`config.mk`:
```
export PLATFORM = asap7
export DESIGN_NAME = piano_source_arbiter_flat
export DESIGN_NICKNAME = d
export VERILOG_FILES = /design/src/rtl/piano_source_arbiter_pkg.sv /design/src/rtl/piano_source_arbiter_if.sv /design/src/rtl/piano_source_arbiter_countdown.sv /design/src/rtl/piano_source_arbiter.sv /design/src/flat_wrapper.sv
export SDC_FILE = /design/constraint.sdc
export NUM_CORES = 1
export LEC_CHECK = 0
export BUFFER_PORTS_ARGS = -buffer_cell BUFx2_ASAP7_75t_R
export CAP_MARGIN = 20
export CORE_MARGIN = 1
export CORE_UTILIZATION = 40
export CORNER = BC
export DETAILED_ROUTE_END_ITERATION = 8
export GPL_ROUTABILITY_DRIVEN = 0
export PLACE_DENSITY_LB_ADDON = 0.05
export RECOVER_POWER = 25
export SYNTH_ARGS = -nofsm -noshare
export SYNTH_HDL_FRONTEND = slang
export SYNTH_SLANG_ARGS = --single-unit
```
`constraint.sdc`:
```
# times in ps, capacitances in fF
create_clock -name clk -period 310 [get_ports clk]
set_input_delay 46.5 -clock clk [delete_from_list [all_inputs] [get_ports clk]]
set_output_delay 46.5 -clock clk [all_outputs]
set_load 3 [all_outputs]
```
`src/rtl/piano_source_arbiter_pkg.sv`:
```
// Shared types and constants for the piano note-source arbiter.
// Note IDs, source codes, FSM states and a small sizing helper.
package piano_pkg;

    localparam int KEY_ID_BITS = 4;
    localparam logic [KEY_ID_BITS-1:0] REST = '0;

    localparam logic [1:0] SRC_NONE = 2'b00;
    localparam logic [1:0] SRC_LIVE = 2'b01;
    localparam logic [1:0] SRC_SONG = 2'b10;

    typedef enum logic [2:0] {
        S_IDLE,
        S_REQ,
        S_SONG,
        S_LIVE_OVR,
        S_HOLDOFF,
        S_GAP
    } arb_state_t;

    function automatic int max3(int a, int b, int c);
        int m;
        m = (a > b) ? a : b;
        return (m > c) ? m : c;
    endfunction

endpackage

```
`src/rtl/piano_source_arbiter_if.sv`:
```
// Note-source bundle between the live keyboard, song player,
// arbiter and tone generator.
interface piano_source_if;
    import piano_pkg::*;

    logic                   play_toggle_pulse;
    logic [KEY_ID_BITS-1:0] live_key_id;
    logic                   live_key_pressed;
    logic                   live_octave_up;
    logic                   live_octave_down;
    logic [KEY_ID_BITS-1:0] song_key_id;
    logic                   song_key_is_pressed;
    logic                   song_octave_up_feed;
    logic                   song_octave_down_feed;
    logic                   is_song_playing;
    logic                   song_play_level;
    logic [KEY_ID_BITS-1:0] out_key_id;
    logic                   out_key_pressed;
    logic                   out_octave_up;
    logic                   out_octave_down;
    logic [1:0]             active_source;

    modport slave (
        input  play_toggle_pulse,
        input  live_key_id,
        input  live_key_pressed,
        input  live_octave_up,
        input  live_octave_down,
        input  song_key_id,
        input  song_key_is_pressed,
        input  song_octave_up_feed,
        input  song_octave_down_feed,
        input  is_song_playing,
        output song_play_level,
        output out_key_id,
        output out_key_pressed,
        output out_octave_up,
        output out_octave_down,
        output active_source
    );

    modport master (
        output play_toggle_pulse,
        output live_key_id,
        output live_key_pressed,
        output live_octave_up,
        output live_octave_down,
        output song_key_id,
        output song_key_is_pressed,
        output song_octave_up_feed,
        output song_octave_down_feed,
        output is_song_playing,
        input  song_play_level,
        input  out_key_id,
        input  out_key_pressed,
        input  out_octave_up,
        input  out_octave_down,
        input  active_source
    );

endinterface

```
`src/rtl/piano_source_arbiter_countdown.sv`:
```
// Loadable down-counter shared by start timeout, holdoff and gap.
// done is high while the count sits at zero.
module arb_countdown #(
    parameter int WIDTH = 8
) (
    input  logic             clk,
    input  logic             rst,
    input  logic             load,
    input  logic [WIDTH-1:0] load_val,
    output logic             done
);

    logic [WIDTH-1:0] cnt;

    always_ff @(posedge clk) begin
        if (rst) begin
            cnt <= '0;
        end else if (load) begin
            cnt <= load_val;
        end else if (cnt != '0) begin
            cnt <= cnt - 1'b1;
        end
    end

    assign done = (cnt == '0);

endmodule

```
`src/rtl/piano_source_arbiter.sv`:
```
// Selects live keyboard or song player for the tone generator and
// owns the player's play level (start, live pre-emption, stop/end).
module piano_source_arbiter
    import piano_pkg::*;
#(
    parameter int CLK_FREQ_HZ    = 50_000_000,
    parameter int KEY_ID_BITS    = 4,
    parameter int HOLDOFF_CYCLES = 25_000_000,
    parameter int GAP_CYCLES     = 2_500,
    parameter int START_TIMEOUT  = 8
) (
    input  logic           clk,
    input  logic           rst,
    piano_source_if.slave  bus
);

    localparam int CNT_MAX = max3(HOLDOFF_CYCLES, GAP_CYCLES, START_TIMEOUT);
    localparam int CW      = $clog2(CNT_MAX + 1);

    localparam logic [CW-1:0] START_LD = CW'(START_TIMEOUT - 1);
    localparam logic [CW-1:0] HOLD_LD  = CW'(HOLDOFF_CYCLES - 1);
    localparam logic [CW-1:0] GAP_LD   = CW'(GAP_CYCLES - 1);

    if (CLK_FREQ_HZ < 1 || HOLDOFF_CYCLES < 1 || GAP_CYCLES < 1 ||
        START_TIMEOUT < 1 || KEY_ID_BITS != piano_pkg::KEY_ID_BITS) begin : g_bad_cfg
        $error("piano_source_arbiter: invalid parameter set");
    end

    arb_state_t    state;
    arb_state_t    nxt;
    logic          cnt_load;
    logic [CW-1:0] cnt_val;
    logic          cnt_done;
    logic          stop;

    arb_countdown #(.WIDTH(CW)) u_cnt (
        .clk      (clk),
        .rst      (rst),
        .load     (cnt_load),
        .load_val (cnt_val),
        .done     (cnt_done)
    );

    // A user toggle and the song's natural end collapse into one stop.
    assign stop = bus.play_toggle_pulse || !bus.is_song_playing;

    always_comb begin
        nxt      = state;
        cnt_load = 1'b0;
        cnt_val  = '0;
        case (state)
            S_IDLE: begin
                if (bus.play_toggle_pulse) begin
                    nxt      = S_REQ;
                    cnt_load = 1'b1;
                    cnt_val  = START_LD;
                end
            end
            S_REQ: begin
                if (bus.is_song_playing) nxt = S_SONG;
                else if (cnt_done)       nxt = S_IDLE;
            end
            S_SONG: begin
                if (stop)                      nxt = S_IDLE;
                else if (bus.live_key_pressed) nxt = S_LIVE_OVR;
            end
            S_LIVE_OVR: begin
                if (stop) begin
                    nxt = S_IDLE;
                end else if (!bus.live_key_pressed) begin
                    nxt      = S_HOLDOFF;
                    cnt_load = 1'b1;
                    cnt_val  = HOLD_LD;
                end
            end
            S_HOLDOFF: begin
                if (stop) begin
                    nxt = S_IDLE;
                end else if (bus.live_key_pressed) begin
                    nxt = S_LIVE_OVR;
                end else if (cnt_done) begin
                    nxt      = S_GAP;
                    cnt_load = 1'b1;
                    cnt_val  = GAP_LD;
                end
            end
            S_GAP: begin
                if (stop)                      nxt = S_IDLE;
                else if (bus.live_key_pressed) nxt = S_LIVE_OVR;
                else if (cnt_done)             nxt = S_SONG;
            end
            default: nxt = S_IDLE;
        endcase
    end

    // Outputs reflect the state being entered, one cycle after the inputs.
    always_ff @(posedge clk) begin
        if (rst) begin
            state               <= S_IDLE;
            bus.song_play_level <= 1'b0;
            bus.out_key_id      <= REST;
            bus.out_key_pressed <= 1'b0;
            bus.out_octave_up   <= 1'b0;
            bus.out_octave_down <= 1'b0;
            bus.active_source   <= SRC_NONE;
        end else begin
            state               <= nxt;
            bus.song_play_level <= (nxt != S_IDLE);
            case (nxt)
                S_IDLE, S_LIVE_OVR: begin
                    bus.out_key_id      <= bus.live_key_id;
                    bus.out_key_pressed <= bus.live_key_pressed;
                    bus.out_octave_up   <= bus.live_octave_up;
                    bus.out_octave_down <= bus.live_octave_down;
                    bus.active_source   <= (nxt == S_LIVE_OVR || bus.live_key_pressed)
                                           ? SRC_LIVE : SRC_NONE;
                end
                S_SONG: begin
                    bus.out_key_id      <= bus.song_key_id;
                    bus.out_key_pressed <= bus.song_key_is_pressed;
                    bus.out_octave_up   <= bus.song_octave_up_feed;
                    bus.out_octave_down <= bus.song_octave_down_feed;
                    bus.active_source   <= SRC_SONG;
                end
                default: begin
                    bus.out_key_id      <= REST;
                    bus.out_key_pressed <= 1'b0;
                    bus.out_octave_up   <= 1'b0;
                    bus.out_octave_down <= 1'b0;
                    bus.active_source   <= SRC_NONE;
                end
            endcase
        end
    end

endmodule

```
`src/flat_wrapper.sv`:
```
// flat-port wrapper written by rule: the top's interface ports become plain ports
module piano_source_arbiter_flat import piano_pkg::*;
#(
    parameter int CLK_FREQ_HZ    = 50_000_000,
    parameter int KEY_ID_BITS    = 4,
    parameter int HOLDOFF_CYCLES = 25_000_000,
    parameter int GAP_CYCLES     = 2_500,
    parameter int START_TIMEOUT  = 8
)
  (clk, rst, bus_play_toggle_pulse, bus_live_key_id, bus_live_key_pressed, bus_live_octave_up, bus_live_octave_down, bus_song_key_id, bus_song_key_is_pressed, bus_song_octave_up_feed, bus_song_octave_down_feed, bus_is_song_playing, bus_song_play_level, bus_out_key_id, bus_out_key_pressed, bus_out_octave_up, bus_out_octave_down, bus_active_source);
  piano_source_if bus_i ();
  input  logic clk;
  input  logic rst;
  input wire logic [$bits(bus_i.play_toggle_pulse)-1:0] bus_play_toggle_pulse;
  input wire logic [$bits(bus_i.live_key_id)-1:0] bus_live_key_id;
  input wire logic [$bits(bus_i.live_key_pressed)-1:0] bus_live_key_pressed;
  input wire logic [$bits(bus_i.live_octave_up)-1:0] bus_live_octave_up;
  input wire logic [$bits(bus_i.live_octave_down)-1:0] bus_live_octave_down;
  input wire logic [$bits(bus_i.song_key_id)-1:0] bus_song_key_id;
  input wire logic [$bits(bus_i.song_key_is_pressed)-1:0] bus_song_key_is_pressed;
  input wire logic [$bits(bus_i.song_octave_up_feed)-1:0] bus_song_octave_up_feed;
  input wire logic [$bits(bus_i.song_octave_down_feed)-1:0] bus_song_octave_down_feed;
  input wire logic [$bits(bus_i.is_song_playing)-1:0] bus_is_song_playing;
  output wire logic [$bits(bus_i.song_play_level)-1:0] bus_song_play_level;
  output wire logic [$bits(bus_i.out_key_id)-1:0] bus_out_key_id;
  output wire logic [$bits(bus_i.out_key_pressed)-1:0] bus_out_key_pressed;
  output wire logic [$bits(bus_i.out_octave_up)-1:0] bus_out_octave_up;
  output wire logic [$bits(bus_i.out_octave_down)-1:0] bus_out_octave_down;
  output wire logic [$bits(bus_i.active_source)-1:0] bus_active_source;
  assign bus_i.play_toggle_pulse = bus_play_toggle_pulse;
  assign bus_i.live_key_id = bus_live_key_id;
  assign bus_i.live_key_pressed = bus_live_key_pressed;
  assign bus_i.live_octave_up = bus_live_octave_up;
  assign bus_i.live_octave_down = bus_live_octave_down;
  assign bus_i.song_key_id = bus_song_key_id;
  assign bus_i.song_key_is_pressed = bus_song_key_is_pressed;
  assign bus_i.song_octave_up_feed = bus_song_octave_up_feed;
  assign bus_i.song_octave_down_feed = bus_song_octave_down_feed;
  assign bus_i.is_song_playing = bus_is_song_playing;
  assign bus_song_play_level = bus_i.song_play_level;
  assign bus_out_key_id = bus_i.out_key_id;
  assign bus_out_key_pressed = bus_i.out_key_pressed;
  assign bus_out_octave_up = bus_i.out_octave_up;
  assign bus_out_octave_down = bus_i.out_octave_down;
  assign bus_active_source = bus_i.active_source;
  piano_source_arbiter #(.CLK_FREQ_HZ(CLK_FREQ_HZ), .KEY_ID_BITS(KEY_ID_BITS), .HOLDOFF_CYCLES(HOLDOFF_CYCLES), .GAP_CYCLES(GAP_CYCLES), .START_TIMEOUT(START_TIMEOUT)) u_core (.clk(clk), .rst(rst), .bus(bus_i));
endmodule
```
==> results of run 1 <==
-- routing by layer --
layer	share of wire	wire, um
M7	0	0
M6	0	0
M4	0.051	30
M2	0.44	258
M3	0.48	279
M5	0.029	17
-- worst register-to-register path, stage by stage, from the launching register on --
cell      delay, ps
DFFHQNx1         56
AND4x1           26
AND5x1           38
NAND3x1          23
AND5x1           33
NOR2x2           24
AND5x1           38
AO211x2          20
-- worst paths after layout --
check | start | end | slack [ps]
worst max register to register | u_core.u_cnt.cnt[13] | u_core.bus.out_key_pressed | 44
worst max-delay path | u_core.u_cnt.cnt[13] | u_core.bus.out_key_pressed | 44
worst min register to register | u_core.u_cnt.cnt[17] | u_core.u_cnt.cnt[17] | 55
worst min-delay path | rst | u_core.bus.song_play_level | 18
-- power by group --
group | internal, mW | leakage [nW] | switching, mW
logic | 0.344 | 17.5 | 0.236
registers | 0.275 | 6.19 | 0.0574
clock network | 0.0333 | 0.402 | 0.0669
-- metrics by stage --
step	instance area, um2	setup slack (ps)	total power, mW
finish	36.5	44.3	1.01
global route	36.5	35.3	1.05
CTS	36.8	47.3	1.04
detailed placement	36.2	47.7	0.943
global placement	36.2	49.4	0.944
floorplan	33.2	68.3	0.899
-- logic make-up (layout without fill, tap and decap cells) --
logic type,count (synthesis),count (layout)
compound gates,60,60
xor+xnor,15,15
buf+inv,27,53
flops,38,38
simple gates,100,100
-- flip-flops by register name (all words and copies together), names as in the netlist --
signal and count:
u_core.bus.active_source 2, u_core.bus.out_key_id 4, u_core.bus.out_key_pressed 1, u_core.bus.out_octave_down 1
u_core.bus.out_octave_up 1, u_core.bus.song_play_level 1, u_core.state 3, u_core.u_cnt.cnt 25
-- cell type report --
type                       count  area, um2  area share
multi-input combinational    175       20.1       0.551
timing repair buffer          27       1.97      0.0539
clock inverter                 2      0.146     0.00400
clock buffer                   6      0.481      0.0132
inverter                      18      0.787      0.0216
sequential                    38       11.1       0.304
tap                           66       1.92      0.0527
-- cells in the final DEF (no fill, tap or decap) --
| master | instances |
|---|---|
| AND3x4 | 2 |
| NAND2x1 | 4 |
| AND2x4 | 2 |
| OR2x6 | 1 |
| NOR2x2 | 1 |
| AO21x1 | 16 |
| DFFHQNx1 | 38 |
| OA21x2 | 13 |
| AND5x1 | 5 |
| OA22x2 | 1 |
| INVx3 | 2 |
| OAI21x1 | 2 |
| AND2x2 | 28 |
| AND5x2 | 3 |
| OR3x1 | 4 |
| OA211x2 | 10 |
| AOI21x1 | 9 |
| BUFx4f | 1 |
| AO32x1 | 1 |
| NAND3x1 | 2 |
| OR2x2 | 3 |
| INVx1 | 18 |
| AND4x1 | 22 |
| BUFx2 | 32 |
| AND3x1 | 13 |
| OA31x2 | 6 |
| NOR3x1 | 1 |
| XNOR2x2 | 15 |
| AOI211x1 | 1 |
| NOR2x1 | 9 |
| AO211x2 | 1 |
==> summary.md, run 1 <==
| Metric | Value |
|---|---|
| WHS | 17.7 ps |
| First-pass GRT wire length | 954 um |
| Power per cell area | 27700 mW/mm2 |
| Core area | roughly 80 um2 |
| Post-synthesis sequential area ratio | 0.333 |
| Synthesized Nets | 258 |
| First-pass DRT Iterations | 3 |
| Area Overhead vs Synth | 9.83% |
| CTS tree | done |
| Diodes inserted | 0 |
| Synth Area per Inst | 0.138 um2 |
| Distinct cells, synth | 33 |
| Synth Flop Type | DFFHQNx1 |
| Final hold violation count | 0 |
| Port Buffers | 27 |
| Slew @ Worst Pin | between 80 and 90 ps |
| Grt ovf | 0 |
| Io pins | 28 |
| Ys async rst share | 0 |
| Initial core utilization | 0.411 |
| Layout Utilization | 0.451 |
| Cell Area, Synth | between 30 and 40 um2 |
| NumNets Final | 283 |
| Adder-Cell Fraction of Synth Area | 0 |
| Peak supply drop | 5.89 mV |
| Leakage | 24.0 nW |
| Top-count cell post-synth | DFFHQNx1 |
| PostCTS Resize Cnt | 0 |
| Iteration-0 DRC count of the detailed router | 48 |
| Ranking of synthesized cells by area | DFFHQNx1 33%, AND2x2 7.4%, XNOR2x2 7.2% |
| HPWL Detailed | between 400 and 500 um |
| Final non-filler cell total | 332 |
| Critical path cell sequence | AND4x1 -> AND5x1 -> NAND3x1 -> AND5x1 -> NOR2x2 -> AND5x1 -> AO211x2 |
| Worst Hold Class | input port to flip-flop |
| Max incr delay on CP | 56 ps |
| Final wirelength | 585 um |
| M2 Use GR | 0.131 |
| Most frequent CP cell | AND5x1 |
| CTS root buffer | BUFx2 |
| Row cnt | 33 |
| Fin crit share | 0.857 |
| Longest Clk Path Bufs | 2 |
| Worst-skew pair later-pin latency | roughly 41 ps |
| M3 Track Usage GR | 0.123 |
| WL/cell | 1.76 um |
| Critical-path maximum fanout | 16 |
| Vias in the first global route | 2068 |
| CP max-delay cell | DFFHQNx1 |
| Worst endpoint data arrival time | 298 ps |
| M4 Use GR | 0.0180 |
| Cell taking the most area after synthesis | DFFHQNx1 |
| H-tree levels | 2 |
| Number of max-cap violations | 0 |
| Clock sinks | 38 |
| Largest net degree at the start of global routing | 17 |
| CTS buffer count | 5 |
| CP delay by family, top | simple AND/OR/NAND/NOR gates |
| Top-area cell type share of the netlist area | 0.333 |
| Worst Path Buf+Inv | 0 |
| GRT Overall Usage | 0.0594 |
| Req. time, crit path | 342 ps |
| Cell depth of the worst setup path | 7 |
| Routed via count | approximately 2100 |
| Slew headroom | 0.737 |
| Largest family of logic cells by synthesized area | simple AND/OR/NAND/NOR gates |
| WS Path Type | flip-flop to flip-flop |
| Die ar. | between 100 and 150 um2 |
| Slew Viols, Final | 0 |
| DRC | 0 |
| Cell count after synthesis | 240 |
| Setup violators final | 0 |
| Hold Path Depth | 2 |
| Cell Count Post-Placement | 324 |
| Most Crowded Layer GR | M2 |
| Worst Setup End Kind | flip-flop |
| Compound-Gate Fraction of Synth Area | 0.215 |
| Max Fclk | 3.76 GHz |
| Post-CTS setup buffers | 0 |
| Die height | 11.1 um |
| Critical Path Start Type | flip-flop |
| Count of cells along the worst register-to-register path | 7 |
| Fillers | 430 |
| Tmin final | 266 ps |
| Synth top cells by count | 38 x DFFHQNx1, 28 x AND2x2, 22 x AND4x1 |
| Skew final | 3.85 ps |
| Worst-path clk slew | 27 ps |
| Setup TNS | 0 ps |
| CTS Hold Bufs | 0 |
| RSZ-0062 raised after global routing | false |
| Share of cells above drive strength 1 | 0.455 |
| Post-route ant nets | 0 |
| Die Width | approximately 11 um |
| Vias/cell | 6.47 |
| Simple-Gate Fraction of Synth Area | 0.326 |
| Outcome | complete, no violations |
| Yosys warns | 1 |
| FF+latch count, synth | 38 |
| XOR/XNOR Fraction of Synth Area | 0.0724 |
Power figures use the tool's default switching activity.
==> inputs of run 2 (changes only) <==
==> constraint.sdc (replaced) <==
# times in ps, capacitances in fF
create_clock -name clk -period 310 [get_ports clk]
set_input_delay 62 -clock clk [delete_from_list [all_inputs] [get_ports clk]]
set_output_delay 62 -clock clk [all_outputs]
set_load 3 [all_outputs]
==> summary.md, run 2 (synthesized netlist as in run 1, its figures left out) <==
| Metric | Value |
|---|---|
| Outcome | complete, no violations |
| Core area | 80.8 um2 |
| Slew headroom | 0.740 |
| Tmin final | 267 ps |
| Largest net degree at the start of global routing | 17 |
| DRC | 0 |
| Worst setup margin | roughly 43 ps |
| First-pass GRT wire length | about 950 um |
| Peak supply drop | 4.84 mV |
| First-pass DRT Iterations | 4 |
| Total length of routed M3 wires | 284 um |
| Area Overhead vs Synth | 10.7% |
| Layout Utilization | 0.455 |
| Iteration-0 DRC count of the detailed router | just under 70 |
| WS Path Type | flip-flop to flip-flop |
| Longest Clk Path Bufs | 2 |
| Worst-skew pair later-pin latency | roughly 40 ps |
| Most frequent cells in the layout | 38 x DFFHQNx1, 32 x BUFx2, 28 x AND2x2 |
| Cell area after layout | 36.8 um2 |
| NumNets Final | 283 |
| Switch share | 0.345 |
| Initial core utilization | 0.411 |
| Grt ovf | 0 |
| Clock sinks | 38 |
| Critical Path Start Type | flip-flop |
| Port Buffers | 27 |
| Die ar. | 124 um2 |
| Final Power | between 1 and 1.5 mW |
| Final wirelength | 592 um |
| Vias/cell | 6.65 |
| Worst-path clk slew | 28 ps |
| Most common cell after layout, fill and taps aside | DFFHQNx1 |
| Largest register FFs | 25 |
| HPWL Detailed | roughly 420 um |
| Post-CTS setup buffers | 0 |
| Slew Viols, Final | 0 |
| Clk network pwr share | 0.128 |
| H-tree levels | 2 |
| CTS root buffer | BUFx2 |
| Power per cell area | 28500 mW/mm2 |
| Share of cells above drive strength 1 | 0.455 |
| Skew final | ~3.7 ps |
| Worst Hold Class | input port to flip-flop |
| CTS tree | done |
| Post-Place Cell Area | 36.2 um2 |
| CTS Hold Bufs | 0 |
| Top Registers | u_core.u_cnt.cnt x25, u_core.bus.out_key_id x4, u_core.state x3 |
| Final hold violation count | 0 |
| Fin crit share | 0.861 |
| M4 wire length | 35 um |
| Row cnt | 33 |
| Die height | 11.1 um |
| Number of max-cap violations | 0 |
| Internal Power | 0.687 mW |
| DP Worst Slack | approximately 48 ps |
| Routed via count | 2209 |
| P_sw | 0.362 mW |
| PostCTS Resize Cnt | 0 |
| Leakage | 24.4 nW |
| DRT M2 WL | 257 um |
| Req. time, crit path | ~340 ps |
| Post-route ant nets | 0 |
| Slew @ Worst Pin | slightly above 80 ps |
| Io pins | 28 |
| Vias in the first global route | approximately 2000 |
| GRT Overall Usage | 0.0606 |
| Worst Setup End Kind | flip-flop |
| Diodes inserted | 0 |
| Critical-path maximum fanout | 16 |
| RSZ-0062 raised after global routing | false |
| Setup TNS | 0 ps |
| Sequential Power Share | 0.317 |
| Max Fclk | 3.75 GHz |
| Logic gate share of total power | 0.556 |
| Die Width | about 11 um |
| WL/cell | 1.78 um |
| CTS buffer count | 5 |
| Setup violators final | 0 |
| Worst endpoint data arrival time | 300 ps |
| Largest register by flop count | u_core.u_cnt.cnt |
run 2: changes by cell type in the layout (fill, tap and decap cells not counted):
cell    delta
INVx3      -1
BUFx4f     -1
BUFx12     +2
run 2: per-layer routing:
| metal | up-vias | track usage | share of wire |
|---|---|---|---|
| M7 | - | 0 | 0 |
| M6 | 0 | 0 | 0 |
| M5 | 0 | 0.0159 | 0.025 |
| M4 | 25 | 0.0199 | 0.059 |
| M3 | 85 | 0.119 | 0.48 |
| M2 | 1186 | 0.140 | 0.43 |
| M1 | 913 | - | - |
run 2: final cells by class:
class / count / area [um2]
Fill cell: 437 / 44.1
Sequential cell: 38 / 11.1
Multi-Input combinational cell: 175 / 20.1
Clock inverter: 1 / 0.0729
Timing Repair Buffer: 27 / 1.97
Clock buffer: 7 / 0.831
Inverter: 18 / 0.787
Tap cell: 66 / 1.92
run 2: final timing paths:
path                        startpoint  cells after the start                         end  slack [ps]
setup reg to reg  u_core.u_cnt.cnt[13]                      7  u_core.bus.out_key_pressed          43
hold reg to reg   u_core.u_cnt.cnt[17]                      2        u_core.u_cnt.cnt[17]          54
setup / recovery  u_core.u_cnt.cnt[13]                      7  u_core.bus.out_key_pressed          43
hold / removal                     rst                      2  u_core.bus.song_play_level          32
run 2: critical path: stages (launching register included):
cell	delay, ps
DFFHQNx1	55
AND4x1	25
AND5x1	38
NAND3x1	23
AND5x1	33
NOR2x2	24
AND5x1	36
AO211x2	20
run 2: power by group through the flow:
stage | sequential, mW | clock, mW | combinational (mW)
after floorplan | 0.335 | 0 | 0.564
after global placement | 0.342 | 0 | 0.605
after detailed placement | 0.342 | 0 | 0.601
after CTS | 0.334 | 0.137 | 0.604
after global routing | 0.337 | 0.142 | 0.606
final | 0.332 | 0.134 | 0.583
run 2: stage by stage:
step / hold slack, ps / cells
2_1_floorplan: 51.5 / 240
3_3_place_gp: 53.4 / 324
3_5_place_dp: 53.5 / 324
4_1_cts: 31.9 / 332
5_1_grt: 31.7 / 332
6_report: 32.0 / 332
==> inputs of run 3 (changes only) <==
clock period = 300 ps   (was 310 ps; I/O delays follow)
==> summary.md, run 3 (synthesized netlist as in run 1, its figures left out) <==
| Metric | Value |
|---|---|
| Setup TNS | 0 ps |
| Critical-path maximum fanout | 16 |
| CTS buffer count | 5 |
| Post-route ant nets | 0 |
| WL/cell | 1.79 um |
| CP Launch Point | u_core.u_cnt.cnt[16] |
| Critical path cell sequence | AND3x1 -> AND3x1 -> AND3x4 -> NOR3x1 -> OAI21x1 -> AND5x1 -> AO211x2 |
| Most common cell after layout, fill and taps aside | DFFHQNx1 |
| R2R Setup Slk | 30 ps |
| Internal Power | about 0.69 mW |
| Final Power | about 1.1 mW |
| Req. time, crit path | ~330 ps |
| Longest Clk Path Bufs | 2 |
| Max incr delay on CP | between 50 and 60 ps |
| Core area | 80.8 um2 |
| Slew headroom | 0.746 |
| Outcome | complete, no violations |
| Skew final | 4.44 ps |
| Peak supply drop | 5.98 mV |
| CTS Hold Bufs | 0 |
| Share of cells above drive strength 1 | 0.457 |
| RR Endpoint | u_core.bus.out_key_pressed |
| Worst Setup End Kind | flip-flop |
| Power per cell area | approximately 29000 mW/mm2 |
| Worst Hold Class | input port to flip-flop |
| Slew Viols, Final | 0 |
| Worst endpoint data arrival time | between 300 and 400 ps |
| Io pins | 28 |
| Diodes inserted | 0 |
| Tmin final | around 270 ps |
| CTS root buffer | BUFx2 |
| CTS tree | done |
| Post-CTS setup buffers | 0 |
| Vias in the first global route | 2079 |
| Clock sinks | 38 |
| Logic gate share of total power | 0.564 |
| Initial core utilization | 0.411 |
| H-tree levels | 2 |
| PostCTS Resize Cnt | 0 |
| Critical Path Start Type | flip-flop |
| Setup violators final | 0 |
| Clk network pwr share | 0.115 |
| Largest net degree at the start of global routing | 17 |
| CP max-delay cell | DFFHQNx1 |
| Sequential Power Share | 0.322 |
| Vias/cell | 6.67 |
| WS Path Type | flip-flop to flip-flop |
| Fin crit share | 0.898 |
| Top Registers | u_core.u_cnt.cnt x25, u_core.bus.out_key_id x4, u_core.state x3 |
| Final hold violation count | 0 |
| NumNets Final | roughly 280 |
| Routed via count | 2221 |
| Largest register FFs | 25 |
| Most frequent cells in the layout | 38 x DFFHQNx1, 33 x BUFx2, 28 x AND2x2 |
| Area Overhead vs Synth | 10.6% |
| Count of cells along the worst register-to-register path | 7 |
| Die height | between 10 and 15 um |
| RSZ-0062 raised after global routing | false |
| Grt ovf | 0 |
| P_sw | 0.379 mW |
| Row cnt | 33 |
| Number of max-cap violations | 0 |
| Largest register by flop count | u_core.u_cnt.cnt |
| Leakage | 24.3 nW |
| GRT Overall Usage | 0.0603 |
| Worst-skew pair later-pin latency | just over 40 ps |
| Die ar. | 124 um2 |
| Die Width | between 10 and 15 um |
| Slew @ Worst Pin | 81.4 ps |
| Critical path endpoint | u_core.bus.out_key_pressed |
| Switch share | 0.355 |
| Final wirelength | roughly 600 um |
| Iteration-0 DRC count of the detailed router | 81 |
| Max Fclk | 3.71 GHz |
| Worst R2R Start | u_core.u_cnt.cnt[16] |
| First-pass DRT Iterations | 3 |
| Port Buffers | 27 |
| Most frequent CP cell | AND3x1 |
| First-pass GRT wire length | 959 um |
| DRC | 0 |
| HPWL Detailed | 432 um |
| Worst-path clk slew | roughly 27 ps |
run 3: cell count changes in the layout (fill, tap and decap cells not counted):
| cell | before | now |
|---|---|---|
| AND3x1 | 13 | 14 |
| AND3x4 | 2 | 1 |
| BUFx12 | 2 | 1 |
| BUFx2 | 32 | 33 |
| BUFx3 | 0 | 1 |
| BUFx4f | 0 | 1 |
| INVx3 | 1 | 0 |
| NAND3x1 | 2 | 1 |
| NAND3x2 | 0 | 1 |
run 3: per-layer routing:
layer | vias to the layer above | wire, um | share of wire | track usage
M6 | 0 | 0 | 0 | 0
M7 | - | 0 | 0 | 0
M4 | 23 | 37 | 0.062 | 0.0199
M2 | 1197 | 246 | 0.41 | 0.132
M1 | 914 | - | - | -
M5 | 0 | 16 | 0.027 | 0.0153
M3 | 87 | 296 | 0.50 | 0.124
run 3: worst min path at each step:
stage / slack (ps) / start / cells after the start / end
final: 32 / rst / 2 / u_core.bus.song_play_level
after global placement: 54 / u_core.u_cnt.cnt[6] / 2 / u_core.u_cnt.cnt[6]
after global routing: 31 / rst / 2 / u_core.u_cnt.cnt[1]
after CTS: 32 / rst / 2 / u_core.bus.song_play_level
after floorplan: 51 / u_core.u_cnt.cnt[17] / 2 / u_core.u_cnt.cnt[17]
after detailed placement: 54 / u_core.u_cnt.cnt[17] / 2 / u_core.u_cnt.cnt[17]
run 3: final cells by class:
type	instances	area [um2]
Fill cell	427	44.1
Timing Repair Buffer	28	2.06
Multi-Input combinational cell	175	20.1
Clock buffer	8	0.787
Sequential cell	38	11.1
Inverter	18	0.787
Tap cell	66	1.92
run 3: through the flow:
stage,util,instances,worst slack (ps),hold slack (ps),area (um2)
6_report,0.455,333,30.5,32.1,36.8
5_1_grt,0.455,333,21.3,30.9,36.8
4_1_cts,0.458,333,39.7,31.9,37.0
3_5_place_dp,0.449,325,38.5,53.9,36.3
3_3_place_gp,0.449,325,39.3,54.3,36.3
2_1_floorplan,-,240,58.3,51.5,33.2
run 3: power groups by stage:
stage	sequential [mW]	combinational, mW	clock (mW)
finish	0.343	0.602	0.123
CTS	0.344	0.625	0.124
global placement	0.353	0.625	0
global route	0.348	0.628	0.130
detailed placement	0.353	0.622	0
floorplan	0.346	0.582	0
run 3: worst max-delay path, delay by kind of cell, from the launching register on:
family,cells,cell delay [ps]
AND/OR/NAND/NOR,5,145
flip-flops,1,53
AO/OA/AOI/OAI,2,62
